File: config.mk
export PLATFORM = asap7
export DESIGN_NAME = vga_display_sched
export DESIGN_NICKNAME = d
export VERILOG_FILES = /design/src/rtl/vga_display_sched.sv
export SDC_FILE = /design/constraint.sdc
export NUM_CORES = 1
export LEC_CHECK = 0
export BUFFER_PORTS_ARGS = -buffer_cell BUFx3_ASAP7_75t_R
export CORE_ASPECT_RATIO = 1.4
export CORE_UTILIZATION = 35
export CORNER = TC
export DETAILED_ROUTE_END_ITERATION = 16
export HOLD_SLACK_MARGIN = 12.0
export REMOVE_ABC_BUFFERS = 1
export SLEW_MARGIN = 5
export SYNTH_ARGS = -nofsm -noshare
export SYNTH_HDL_FRONTEND = slang
export SYNTH_SLANG_ARGS = --single-unit
File: constraint.sdc
# times in ps, capacitances in fF
create_clock -name clk_100MHz -period 740 [get_ports clk_100MHz]
set_input_delay 37 -clock clk_100MHz [delete_from_list [all_inputs] [get_ports clk_100MHz]]
set_output_delay 37 -clock clk_100MHz [all_outputs]
set_load 1 [all_outputs]
File: src/rtl/vga_display_sched.sv
// Frame-synchronous display scheduler: snapshots clock/alarm BCD at vsync falling edge,
// runs the display mode FSM and produces per-digit blink masks timed in whole frames.
module vga_display_sched #(
    parameter int unsigned BLINK_FRAMES = 30
) (
    input  logic        clk_100MHz,
    input  logic        reset,
    input  logic        vsync,
    input  logic [15:0] clock_val,
    input  logic [15:0] alarm_val,
    input  logic        set_time,
    input  logic        set_alarm,
    input  logic        field_next,
    input  logic        alarm_ring,
    output logic [15:0] disp_clock,
    output logic [15:0] disp_alarm,
    output logic [3:0]  clock_blank,
    output logic [3:0]  alarm_blank,
    output logic [1:0]  mode,
    output logic        edit_field,
    output logic        frame_tick
);

    localparam int unsigned BCD_W = 16;
    localparam int unsigned DIG_W = 4;
    localparam int unsigned CNT_W = 8;
    localparam logic [CNT_W-1:0] CNT_LAST = CNT_W'(BLINK_FRAMES - 1);

    localparam logic [DIG_W-1:0] MASK_NONE  = 4'b0000;
    localparam logic [DIG_W-1:0] MASK_MINS  = 4'b0011;
    localparam logic [DIG_W-1:0] MASK_HOURS = 4'b1100;
    localparam logic [DIG_W-1:0] MASK_ALL   = 4'b1111;

    typedef enum logic [1:0] {
        MODE_NORMAL     = 2'b00,
        MODE_EDIT_TIME  = 2'b01,
        MODE_EDIT_ALARM = 2'b10,
        MODE_RING       = 2'b11
    } mode_e;

    mode_e              mode_q, mode_d;
    logic               vsync_q;
    logic               tick_q;
    logic [BCD_W-1:0]   disp_clock_q, disp_alarm_q;
    logic [DIG_W-1:0]   clock_blank_q, alarm_blank_q;
    logic [DIG_W-1:0]   clock_blank_d, alarm_blank_d;
    logic               field_q, field_d;
    logic [CNT_W-1:0]   cnt_q, cnt_d;
    logic               phase_q, phase_d;

    logic               detect_c;
    logic               mode_chg_c;
    logic               in_edit_c;
    logic [DIG_W-1:0]   edit_mask_c;

    // Falling edge of vsync; vsync_q resets low so a vsync held low through reset never fires.
    assign detect_c = vsync_q & ~vsync;

    // Mode transition: edits beat ring, both edit requests together freeze the mode.
    always_comb begin
        mode_d = mode_q;
        unique case ({set_time, set_alarm})
            2'b10:   mode_d = MODE_EDIT_TIME;
            2'b01:   mode_d = MODE_EDIT_ALARM;
            2'b11:   mode_d = mode_q;
            default: mode_d = alarm_ring ? MODE_RING : MODE_NORMAL;
        endcase
    end

    assign mode_chg_c = (mode_d != mode_q);
    assign in_edit_c  = (mode_q == MODE_EDIT_TIME) || (mode_q == MODE_EDIT_ALARM);

    // Field and blink timebase; a mode change or field toggle restarts blink visible.
    always_comb begin
        field_d = field_q;
        cnt_d   = cnt_q;
        phase_d = phase_q;
        if (mode_chg_c) begin
            field_d = 1'b0;
            cnt_d   = '0;
            phase_d = 1'b1;
        end else if (field_next && in_edit_c) begin
            field_d = ~field_q;
            cnt_d   = '0;
            phase_d = 1'b1;
        end else if (detect_c) begin
            if (cnt_q == CNT_LAST) begin
                cnt_d   = '0;
                phase_d = ~phase_q;
            end else begin
                cnt_d = cnt_q + CNT_W'(1);
            end
        end
    end

    // Blank masks from the pre-update mode/field/phase.
    always_comb begin
        edit_mask_c   = phase_q ? MASK_NONE : (field_q ? MASK_HOURS : MASK_MINS);
        clock_blank_d = MASK_NONE;
        alarm_blank_d = MASK_NONE;
        unique case (mode_q)
            MODE_EDIT_TIME:  clock_blank_d = edit_mask_c;
            MODE_EDIT_ALARM: alarm_blank_d = edit_mask_c;
            MODE_RING:       clock_blank_d = phase_q ? MASK_NONE : MASK_ALL;
            default: begin
                clock_blank_d = MASK_NONE;
                alarm_blank_d = MASK_NONE;
            end
        endcase
    end

    always_ff @(posedge clk_100MHz or posedge reset) begin
        if (reset) begin
            vsync_q       <= 1'b0;
            tick_q        <= 1'b0;
            mode_q        <= MODE_NORMAL;
            field_q       <= 1'b0;
            cnt_q         <= '0;
            phase_q       <= 1'b1;
            disp_clock_q  <= '0;
            disp_alarm_q  <= '0;
            clock_blank_q <= '0;
            alarm_blank_q <= '0;
        end else begin
            vsync_q <= vsync;
            tick_q  <= detect_c;
            mode_q  <= mode_d;
            field_q <= field_d;
            cnt_q   <= cnt_d;
            phase_q <= phase_d;
            if (detect_c) begin
                disp_clock_q  <= clock_val;
                disp_alarm_q  <= alarm_val;
                clock_blank_q <= clock_blank_d;
                alarm_blank_q <= alarm_blank_d;
            end
        end
    end

    assign disp_clock  = disp_clock_q;
    assign disp_alarm  = disp_alarm_q;
    assign clock_blank = clock_blank_q;
    assign alarm_blank = alarm_blank_q;
    assign mode        = mode_q;
    assign edit_field  = field_q;
    assign frame_tick  = tick_q;

endmodule
==> impl_metrics.csv, run 1 <==
group,metric,value,unit
outcome,outcome,"finished clean",
clock_tree,cts.clk_slew.worst_paths,28,ps
sta,max_slew_margin,0.281,
critical_path,cp_top_family,"flip-flops",
synthesis,syn_inst,249,
critical_path,worst-path-buf-inv,2,
critical_path,crit_fanout,33,
sta,report.final.slew_viol_count,0,
critical_path,required,796,ps
synthesis,ys_ff_latch,50,
clock_tree,cts_buffers,5,
synthesis,synth-seq-area-share,0.526,
die,die_w,10.6,µm
detailed_routing,wirelength,750,µm
sta,whs,15.4,ps
clock_tree,htreeDepth,2,
critical_path,endpoint_kind,"register",
synthesis,synthXorXnorAreaFrac,0.0178,
die,fp.dieArea,148,µm²
detailed_routing,routed-via-count,2666,
placement,dp_hpwl,537,µm
synthesis,synthSimpleGateAreaFrac,0.175,
critical_path,worstPathArrival,482,ps
detailed_routing,wl_per_cell,1.62,µm
critical_path,reg2regPathDepth,6,
global_routing,grt_first_pass_wirelength,1.21,mm
sta,timing_hold_violations_final,0,
synthesis,synthTopCellsByCount,"50 x DFFASRHQNx1, 45 x INVx1, 40 x OA21x2",
placement,routabilityCongestion,0.507,
detailed_routing,ant_nets,0,
synthesis,yosysMostFrequentCell,"DFFASRHQNx1",
critical_path,start_kind,"register",
placement,port-buffer-count,82,
global_routing,grt_max_degree,51,
power_and_ir_drop,p_per_area,3400,nW/µm²
layout,fin_nets,413,
sta,timing.fmax,2350,MHz
clock_tree,clock_latency,58,ps
critical_path,crit_chain,"OR2x2 > INVx1 > BUFx3 > AND2x2 > OA211x2 > OA21x2",
power_and_ir_drop,worst_ir_drop_vdd,0.000854,V
clock_tree,postCtsSetupBuffers,0,
detailed_routing,drt-initial-drc-count,59,
sta,rsz0062_at_grt,"no",
global_routing,track_usage,0.0637,
detailed_routing,firstDrtPassIters,3,
layout,drive_above_1_share,0.424,
synthesis,synthFlopType,"DFFASRHQNx1",
min_path,hold_path_class,"in2reg",
critical_path,path_depth,6,
sta,skew,4.15,ps
die,die_h,14.0,µm
clock_tree,cts_tree,"built",
die,io-pin-count,83,
synthesis,async_reset_ff_frac,1.00,
synthesis,synth_cell_type_count,29,
synthesis,syn_area,36.0,µm²
synthesis,yosys_warnings,1,
clock_tree,cts_root_buf,"BUFx4",
synthesis,synth_comb_area_leader,"compound AO/OA/AOI/OAI gates",
job,maxCapViolCount,0,
power_and_ir_drop,leakagePower,0.0342,µW
synthesis,synth_top_cell_by_area,"DFFASRHQNx1",
synthesis,synth_fa_ha_area_frac,0,
sta,period_share,0.575,
global_routing,grt.overflow.total,0,
clock_tree,cts.sinks,50,
die,fp.coreArea,101,µm²
synthesis,yosys-top-cells-area,"DFFASRHQNx1 53%, OA21x2 11%, OR3x1 9.0%, INVx1 5.5%, BUFx2 3.2%",
sta,finalSetupViolations,0,
detailed_routing,post-route-drc-count,0,
die,initial_core_util,0.355,
synthesis,synth_compound_area_frac,0.177,
critical_path,crit_path_top_delay_cell,"DFFASRHQNx1",
die,rows,44,
layout,antenna_cells,0,
synthesis,synth_top_cell_area_share,0.526,
detailed_routing,drt-vias-per-instance,5.76,
global_routing,grt_pass1_vias,2629,
sta,tns,0,ps
sta,worst_pin_slew,230,ps
critical_path,max_stage_delay,159,ps
clock_tree,cts.path.max_buffers,2,
sta,min_period,426,ps
layout,syn_to_final_growth,31.9,%
min_path,whs_path_depth,3,
synthesis,avgSynthCellArea,0.145,µm²
critical_path,crit_type,"reg2reg",
## worst paths after layout
check / startpoint / end / slack (ps)
worst min-delay path: alarm_val[3] / disp_alarm[3] / 15
worst max register to register: vsync_q / cnt_q[1] / 314
worst max-delay path: vsync_q / cnt_q[1] / 314
worst min register to register: disp_alarm[10] / disp_alarm[10] / 71
max in group asynchronous: reset / phase_q / 632
min in group asynchronous: reset / clock_blank[1] / 23
## layout make-up
class                           count  area, µm²
Clock inverter                      2      0.160
Tie cell                           50       2.19
Clock buffer                        6      0.583
Fill cell                         554       53.9
Sequential cell                    50       19.0
Multi-Input combinational cell    132       13.3
Tap cell                           88       2.57
Timing Repair Buffer               88       7.63
Inverter                           47       2.10
## stage by stage
stage	cell area, µm²	power, µW	worst slack [ps]	util	std cells
global route	47.5	168	298	0.469	463
detailed placement	46.4	123	317	0.458	450
global placement	46.4	123	319	0.458	450
floorplan	36.6	103	346	-	279
finish	47.5	162	314	0.469	463
CTS	47.5	163	318	0.469	463
## placed cells by master (no fill, tap or decap), types with 2 or more instances in the layout
cell type    instances
TIEHIx1             50
XNOR2x2              2
OR3x1               37
AND2x2               3
INVx2                3
DFFASRHQNx1         50
BUFx4                5
BUFx2                6
AND2x4               2
OR2x2                2
AND3x1               6
BUFx3               83
XOR2x2               2
INVx1               44
NOR2x1               3
AND5x1               3
AO21x1               6
NAND2x1              3
OA211x2              5
OA21x2              40
AND4x1               2
OR4x1                3
OAI21x1              6
## registers in the layout, summed over array words and instances (netlist names), 2 cells and up
name / flops
disp_clock: 16
alarm_blank: 2
clock_blank: 2
mode: 2
disp_alarm: 16
cnt_q: 8
## kinds of logic after synthesis
| group | Yosys count |
|---|---|
| AND/OR/NAND/NOR | 68 |
| buffers and inverters | 66 |
| AO/OA/AOI/OAI | 60 |
| flip-flops | 50 |
| XOR/XNOR | 4 |
| other | 1 |
## worst reg2reg max path, stage delays in order (launching register included)
cell and delay, ps:
DFFASRHQNx1 159, OR2x2 68, INVx1 40, BUFx3 52, AND2x2 47, OA211x2 35
OA21x2 24
## what timing repair did
item                                    CTS  global route
hold buffers                              5             0
gates resized for setup                   0             0
hold endpoints to repair                  4             0
endpoints found under the setup margin    0             0
## report_power, final
part | internal [µW] | switching (µW) | total [µW]
Clock | 14.9 | 25.8 | 40.7
Sequential | 71.1 | 4.26 | 75.4
Combinational | 25.1 | 20.4 | 45.6
## metal layers
layer / share of wire / GRT usage / routed length [µm] / vias to the layer above
M1: - / - / - / 1016
M2: 0.37 / 0.133 / 280 / 1453
M3: 0.50 / 0.131 / 373 / 146
M4: 0.081 / 0.0231 / 61 / 51
M5: 0.045 / 0.0236 / 34 / 0
M6: 0 / 0 / 0 / 0
M7: 0 / 0 / 0 / -
Note: power is estimated with default switching activity, not from simulation.
==> run 2: changes to the inputs <==
==> constraint.sdc (replaced) <==
# times in ps, capacitances in fF
create_clock -name clk_100MHz -period 363 [get_ports clk_100MHz]
set_input_delay 18.15 -clock clk_100MHz [delete_from_list [all_inputs] [get_ports clk_100MHz]]
set_output_delay 18.15 -clock clk_100MHz [all_outputs]
set_load 1 [all_outputs]
==> run 2 against run 1 <==
Setup slack worse by 250 ps. Critical path depth is the same. Flip-flop and latch count unchanged. Global-route usage is 0.32 points higher. First-iteration DRC count is 41% higher. Cell count is 12% higher. Count of clock-buffer cells in the layout did not move. Sequential power up 100%. Sequential share of layout area decreased by 3.2 points. Cell area rose by 8.7%. Utilization grew 4.1 points. Power grew 110%. Largest power group unchanged.
==> impl_metrics.csv, run 2 (same netlist as run 1, synthesis figures left out) <==
group,metric,value,unit
outcome,outcome,"finished clean",
layout,syn_to_final_growth,43.4,%
sta,skew,3.31,ps
critical_path,rr_endpoint,"cnt_q[7]",
detailed_routing,drt-initial-drc-count,83,
sta,finalSetupViolations,0,
clock_tree,ctsResizeCount,0,
placement,port-buffer-count,82,
sta,report.final.slew_viol_count,0,
placement,routabilityCongestion,0.523,
power_and_ir_drop,switchingPower,106,µW
detailed_routing,routed-via-count,2944,
detailed_routing,post-route-drc-count,0,
placement,dp_hpwl,559,µm
sta,min_period,302,ps
clock_tree,cts.sinks,50,
sta,period_share,0.833,
placement,dpl-instance-area,46.7,µm²
die,fp.coreArea,101,µm²
die,fp.dieArea,148,µm²
die,rows,44,
global_routing,grt_pass1_vias,2907,
power_and_ir_drop,p_int,235,µW
critical_path,endpoint_kind,"register",
sta,timing.fmax,3310,MHz
detailed_routing,ant_nets,0,
power_and_ir_drop,power_frac_seq,0.447,
layout,fillCellCount,535,
die,io-pin-count,83,
global_routing,track_usage,0.0668,
critical_path,reg2regPathDepth,6,
job,maxCapViolCount,0,
global_routing,grt.overflow.total,0,
layout,fin_nets,469,
layout,drive_above_1_share,0.499,
detailed_routing,firstDrtPassIters,3,
global_routing,grt_first_pass_wirelength,1.29,mm
detailed_routing,drt-vias-per-instance,5.67,
power_and_ir_drop,combPwrFrac,0.310,
clock_tree,clock_latency,58,ps
clock_tree,cts_root_buf,"BUFx4",
sta,timing_hold_violations_final,0,
critical_path,worstPathArrival,345,ps
global_routing,grt_max_degree,34,
clock_tree,htreeDepth,2,
power_and_ir_drop,power,340,µW
critical_path,start_kind,"register",
min_path,hold_path_class,"in2reg",
power_and_ir_drop,leakagePower,0.0382,µW
critical_path,crit_type,"reg2reg",
layout,fin_area,51.6,µm²
clock_tree,cts.clk_slew.worst_paths,27,ps
critical_path,max_stage_delay,98,ps
clock_tree,cts_tree,"built",
sta,max_slew_margin,0.703,
power_and_ir_drop,worst_ir_drop_vdd,0.00186,V
critical_path,critPathLaunch,"mode[1]",
die,die_w,10.6,µm
critical_path,required,405,ps
critical_path,r2r_slack,61,ps
power_and_ir_drop,clkPwrFrac,0.243,
die,initial_core_util,0.355,
detailed_routing,wl_per_cell,1.53,µm
clock_tree,cts.path.max_buffers,2,
sta,rsz0062_at_grt,"no",
die,die_h,14.0,µm
clock_tree,cts_buffers,5,
layout,layout_commonest_cell,"BUFx3",
sta,worst_pin_slew,95.1,ps
critical_path,cp-endpoint,"cnt_q[7]",
critical_path,crit_fanout,10,
layout,layout_common_cells,"87 x BUFx3, 58 x BUFx2, 50 x DFFASRHQNx1, 50 x TIEHIx1, 44 x INVx1",
critical_path,reg2reg_from,"mode[1]",
layout,antenna_cells,0,
detailed_routing,wirelength,796,µm
critical_path,crit_chain,"INVx2 > AND3x1 > OA21x2 > OA31x2 > OR3x1 > AND3x2",
power_and_ir_drop,swShare,0.311,
power_and_ir_drop,p_per_area,6590,nW/µm²
critical_path,crit_path_top_delay_cell,"DFFASRHQNx1",
run 2: power groups by stage:
stage          Clock (µW)  Combinational, µW  Sequential, µW
2_1_floorplan           0               52.4             157
3_3_place_gp            0               94.5             156
3_5_place_dp            0               94.7             156
4_1_cts              85.0                105             152
5_1_grt              89.5                111             153
6_report             82.6                106             152
run 2: how the worst min path moves through the flow:
stage	start	endpoint	cells after the start
after floorplan	vsync	vsync_q	0
after global placement	reset	clock_blank[1]	2
after detailed placement	reset	clock_blank[1]	2
after CTS	alarm_val[2]	disp_alarm[2]	4
after global routing	alarm_val[15]	disp_alarm[15]	4
final	alarm_val[5]	disp_alarm[5]	4
run 2: final cells by class:
cell class              instances  area [µm²]  area share
flip-flops and latches         50        19.0       0.367
multi-input cells             132        13.3       0.258
repair buffers                144        11.8       0.228
well taps                      88        2.57      0.0497
tie cells                      50        2.19      0.0423
inverters                      47        2.10      0.0407
clock buffers                   6       0.583      0.0113
clock inverters                 2       0.160     0.00311
run 2: critical path: cells and delay by family, from the launching register on:
family,cells,cell delay [ps]
flip-flops,1,98
AND/OR/NAND/NOR,3,82
AO/OA/AOI/OAI,2,70
buffers and inverters,1,35
run 2: per-stage QoR:
stage | cells | hold WS [ps] | setup TNS [ps] | util | setup WS (ps)
after floorplan | 279 | 7.77 | -63.8 | - | -31.3
after global placement | 454 | 41.4 | 0 | 0.461 | 71.3
after detailed placement | 454 | 41.4 | 0 | 0.461 | 64.5
after CTS | 511 | 12.1 | 0 | 0.504 | 61.6
after global routing | 519 | 11.9 | 0 | 0.509 | 51.1
final | 519 | 14.8 | 0 | 0.509 | 60.6
run 2: per-layer routing:
layer | vias up | track usage | routed length (µm)
M7 | - | 0 | 0
M6 | 0 | 0 | 0
M5 | 0 | 0.0231 | 34
M4 | 48 | 0.0253 | 63
M3 | 144 | 0.145 | 415
M2 | 1624 | 0.130 | 283
M1 | 1128 | - | -
run 2: what timing repair did:
| action | CTS | global route |
|---|---|---|
| endpoints found under the hold margin | 56 | 8 |
| setup buffers | 0 | 0 |
| hold buffers | 49 | 8 |
==> run 3: changes to the inputs <==
==> constraint.sdc (replaced) <==
# times in ps, capacitances in fF
create_clock -name clk_100MHz -period 300 [get_ports clk_100MHz]
set_input_delay 15 -clock clk_100MHz [delete_from_list [all_inputs] [get_ports clk_100MHz]]
set_output_delay 15 -clock clk_100MHz [all_outputs]
set_load 1 [all_outputs]
==> run 3 against run 2 <==
First-iteration DRC count decreased by 11%. Cell area increased by 3.5%. Non-clock buffer count increased by 25. Worst hold slack got worse by 1.1 ps. Count of clock-buffer cells in the layout decreased by 1. Flip-flop and latch count unchanged. Clock skew increased by 0.26 ps. Via count increased by 3.0%. Fmax increased by 8.8%. Critical path type unchanged. Largest power group unchanged.
==> impl_metrics.csv, run 3 (same netlist as run 1, synthesis figures left out) <==
group,metric,value,unit
clock_tree,cts_buffers,5,
placement,dp_hpwl,563,µm
die,fp.dieArea,148,µm²
sta,timing_hold_violations_final,0,
min_path,whs_path_depth,4,
clock_tree,clock_latency,58,ps
global_routing,track_usage,0.0692,
outcome,outcome,"finished clean",
power_and_ir_drop,power,414,µW
layout,layout_common_cells,"90 x BUFx3, 79 x BUFx2, 50 x DFFASRHQNx1, 50 x TIEHIx1, 44 x INVx1",
layout,fin_area,53.5,µm²
detailed_routing,firstDrtPassIters,2,
die,initial_core_util,0.355,
critical_path,path_depth,6,
critical_path,cp_top_family,"flip-flops",
clock_tree,cts.path.max_buffers,2,
die,io-pin-count,83,
clock_tree,cts_root_buf,"BUFx4",
clock_tree,postCtsSetupBuffers,0,
layout,syn_to_final_growth,48.4,%
min_path,hold_path_class,"in2reg",
power_and_ir_drop,worst_ir_drop_vdd,0.00268,V
critical_path,worst-path-buf-inv,1,
sta,worst_pin_slew,98.6,ps
layout,fin_nets,494,
clock_tree,cts_tree,"built",
sta,finalSetupViolations,0,
layout,drive_above_1_share,0.525,
sta,report.final.slew_viol_count,0,
placement,port-buffer-count,82,
critical_path,worstPathArrival,320,ps
detailed_routing,wl_per_cell,1.50,µm
global_routing,grt_max_degree,34,
placement,routabilityCongestion,0.528,
sta,tns,0,ps
critical_path,reg2regPathDepth,6,
clock_tree,htreeDepth,2,
power_and_ir_drop,leakagePower,0.0401,µW
sta,period_share,0.926,
power_and_ir_drop,p_per_area,7750,nW/µm²
critical_path,crit_path_top_delay_cell,"DFFASRHQNx1",
critical_path,crit_type,"reg2reg",
sta,max_slew_margin,0.692,
critical_path,crit_fanout,10,
critical_path,required,342,ps
global_routing,grt_pass1_vias,2936,
sta,skew,3.58,ps
critical_path,start_kind,"register",
detailed_routing,post-route-drc-count,0,
die,rows,44,
detailed_routing,ant_nets,0,
global_routing,grt_first_pass_wirelength,1.33,mm
die,die_h,14.0,µm
clock_tree,cts.clk_slew.worst_paths,27,ps
detailed_routing,drt-vias-per-instance,5.58,
layout,final_util,0.527,
detailed_routing,drt-initial-drc-count,74,
sta,timing.fmax,3600,MHz
placement,dpl-instance-area,47.0,µm²
sta,rsz0062_at_grt,"no",
layout,layout_commonest_cell,"BUFx3",
die,fp.coreArea,101,µm²
global_routing,grt.overflow.total,0,
detailed_routing,wirelength,817,µm
sta,min_period,278,ps
die,die_w,10.6,µm
critical_path,endpoint_kind,"register",
job,maxCapViolCount,0,
critical_path,max_stage_delay,83,ps
layout,antenna_cells,0,
clock_tree,cts.sinks,50,
detailed_routing,routed-via-count,3031,
critical_path,crit_chain,"INVx2 > AND3x1 > OA21x2 > OA31x2 > OR3x1 > AND3x2",
## run 3: power breakdown
| part | internal (µW) | leakage, µW | switching [µW] |
|---|---|---|---|
| clock network | 33.7 | 0.000801 | 63.0 |
| registers | 175 | 0.00877 | 6.69 |
| logic | 76.5 | 0.0306 | 59.3 |
| total | 285 | 0.0401 | 129 |
## run 3: worst paths after layout
path	from	endpoint	slack, ps
worst max-delay path	mode[1]	cnt_q[7]	22
worst min-delay path	clock_val[3]	disp_clock[3]	14
worst max register to register	mode[1]	cnt_q[7]	22
worst min register to register	disp_alarm[9]	disp_alarm[9]	71
max in group asynchronous	reset	disp_alarm[10]	206
min in group asynchronous	reset	phase_q	20
## run 3: through the flow
step           hold WS, ps  setup WS, ps  std cells
6_report              13.7          22.1        543
5_1_grt               12.2          13.6        543
4_1_cts               12.0          21.9        538
3_5_place_dp          40.9          25.7        457
3_3_place_gp          39.4          30.5        457
2_1_floorplan         4.62         -94.3        279
## run 3: routing by layer
| metal | track usage | routed length (µm) | part of all wire | vias up |
|---|---|---|---|---|
| M7 | 0 | 0 | 0 | - |
| M6 | 0 | 0 | 0 | 0 |
| M5 | 0.0253 | 37 | 0.045 | 0 |
| M4 | 0.0206 | 64 | 0.078 | 53 |
| M3 | 0.150 | 425 | 0.52 | 156 |
| M2 | 0.140 | 289 | 0.35 | 1645 |
| M1 | - | - | - | 1177 |
## run 3: cell type report
class                           count  area [µm²]
Multi-Input combinational cell    132        13.3
Timing Repair Buffer              169        13.6
Inverter                           47        2.10
Tap cell                           88        2.57
Sequential cell                    50        19.0
Clock inverter                      2       0.175
Tie cell                           50        2.19
Fill cell                         556        47.9
Clock buffer                        5       0.510
## run 3: worst register-to-register path: cells and delay by family (launching register included)
kind / cells / stage delay, ps
flip-flops: 1 / 83
AND/OR/NAND/NOR: 3 / 80
AO/OA/AOI/OAI: 2 / 70
buffers and inverters: 1 / 29
## run 3: timing repair
action / 4_1_cts / 5_1_grt
hold buffers: 74 / 5
endpoints found under the hold margin: 63 / 5
resized for setup: 0 / 0
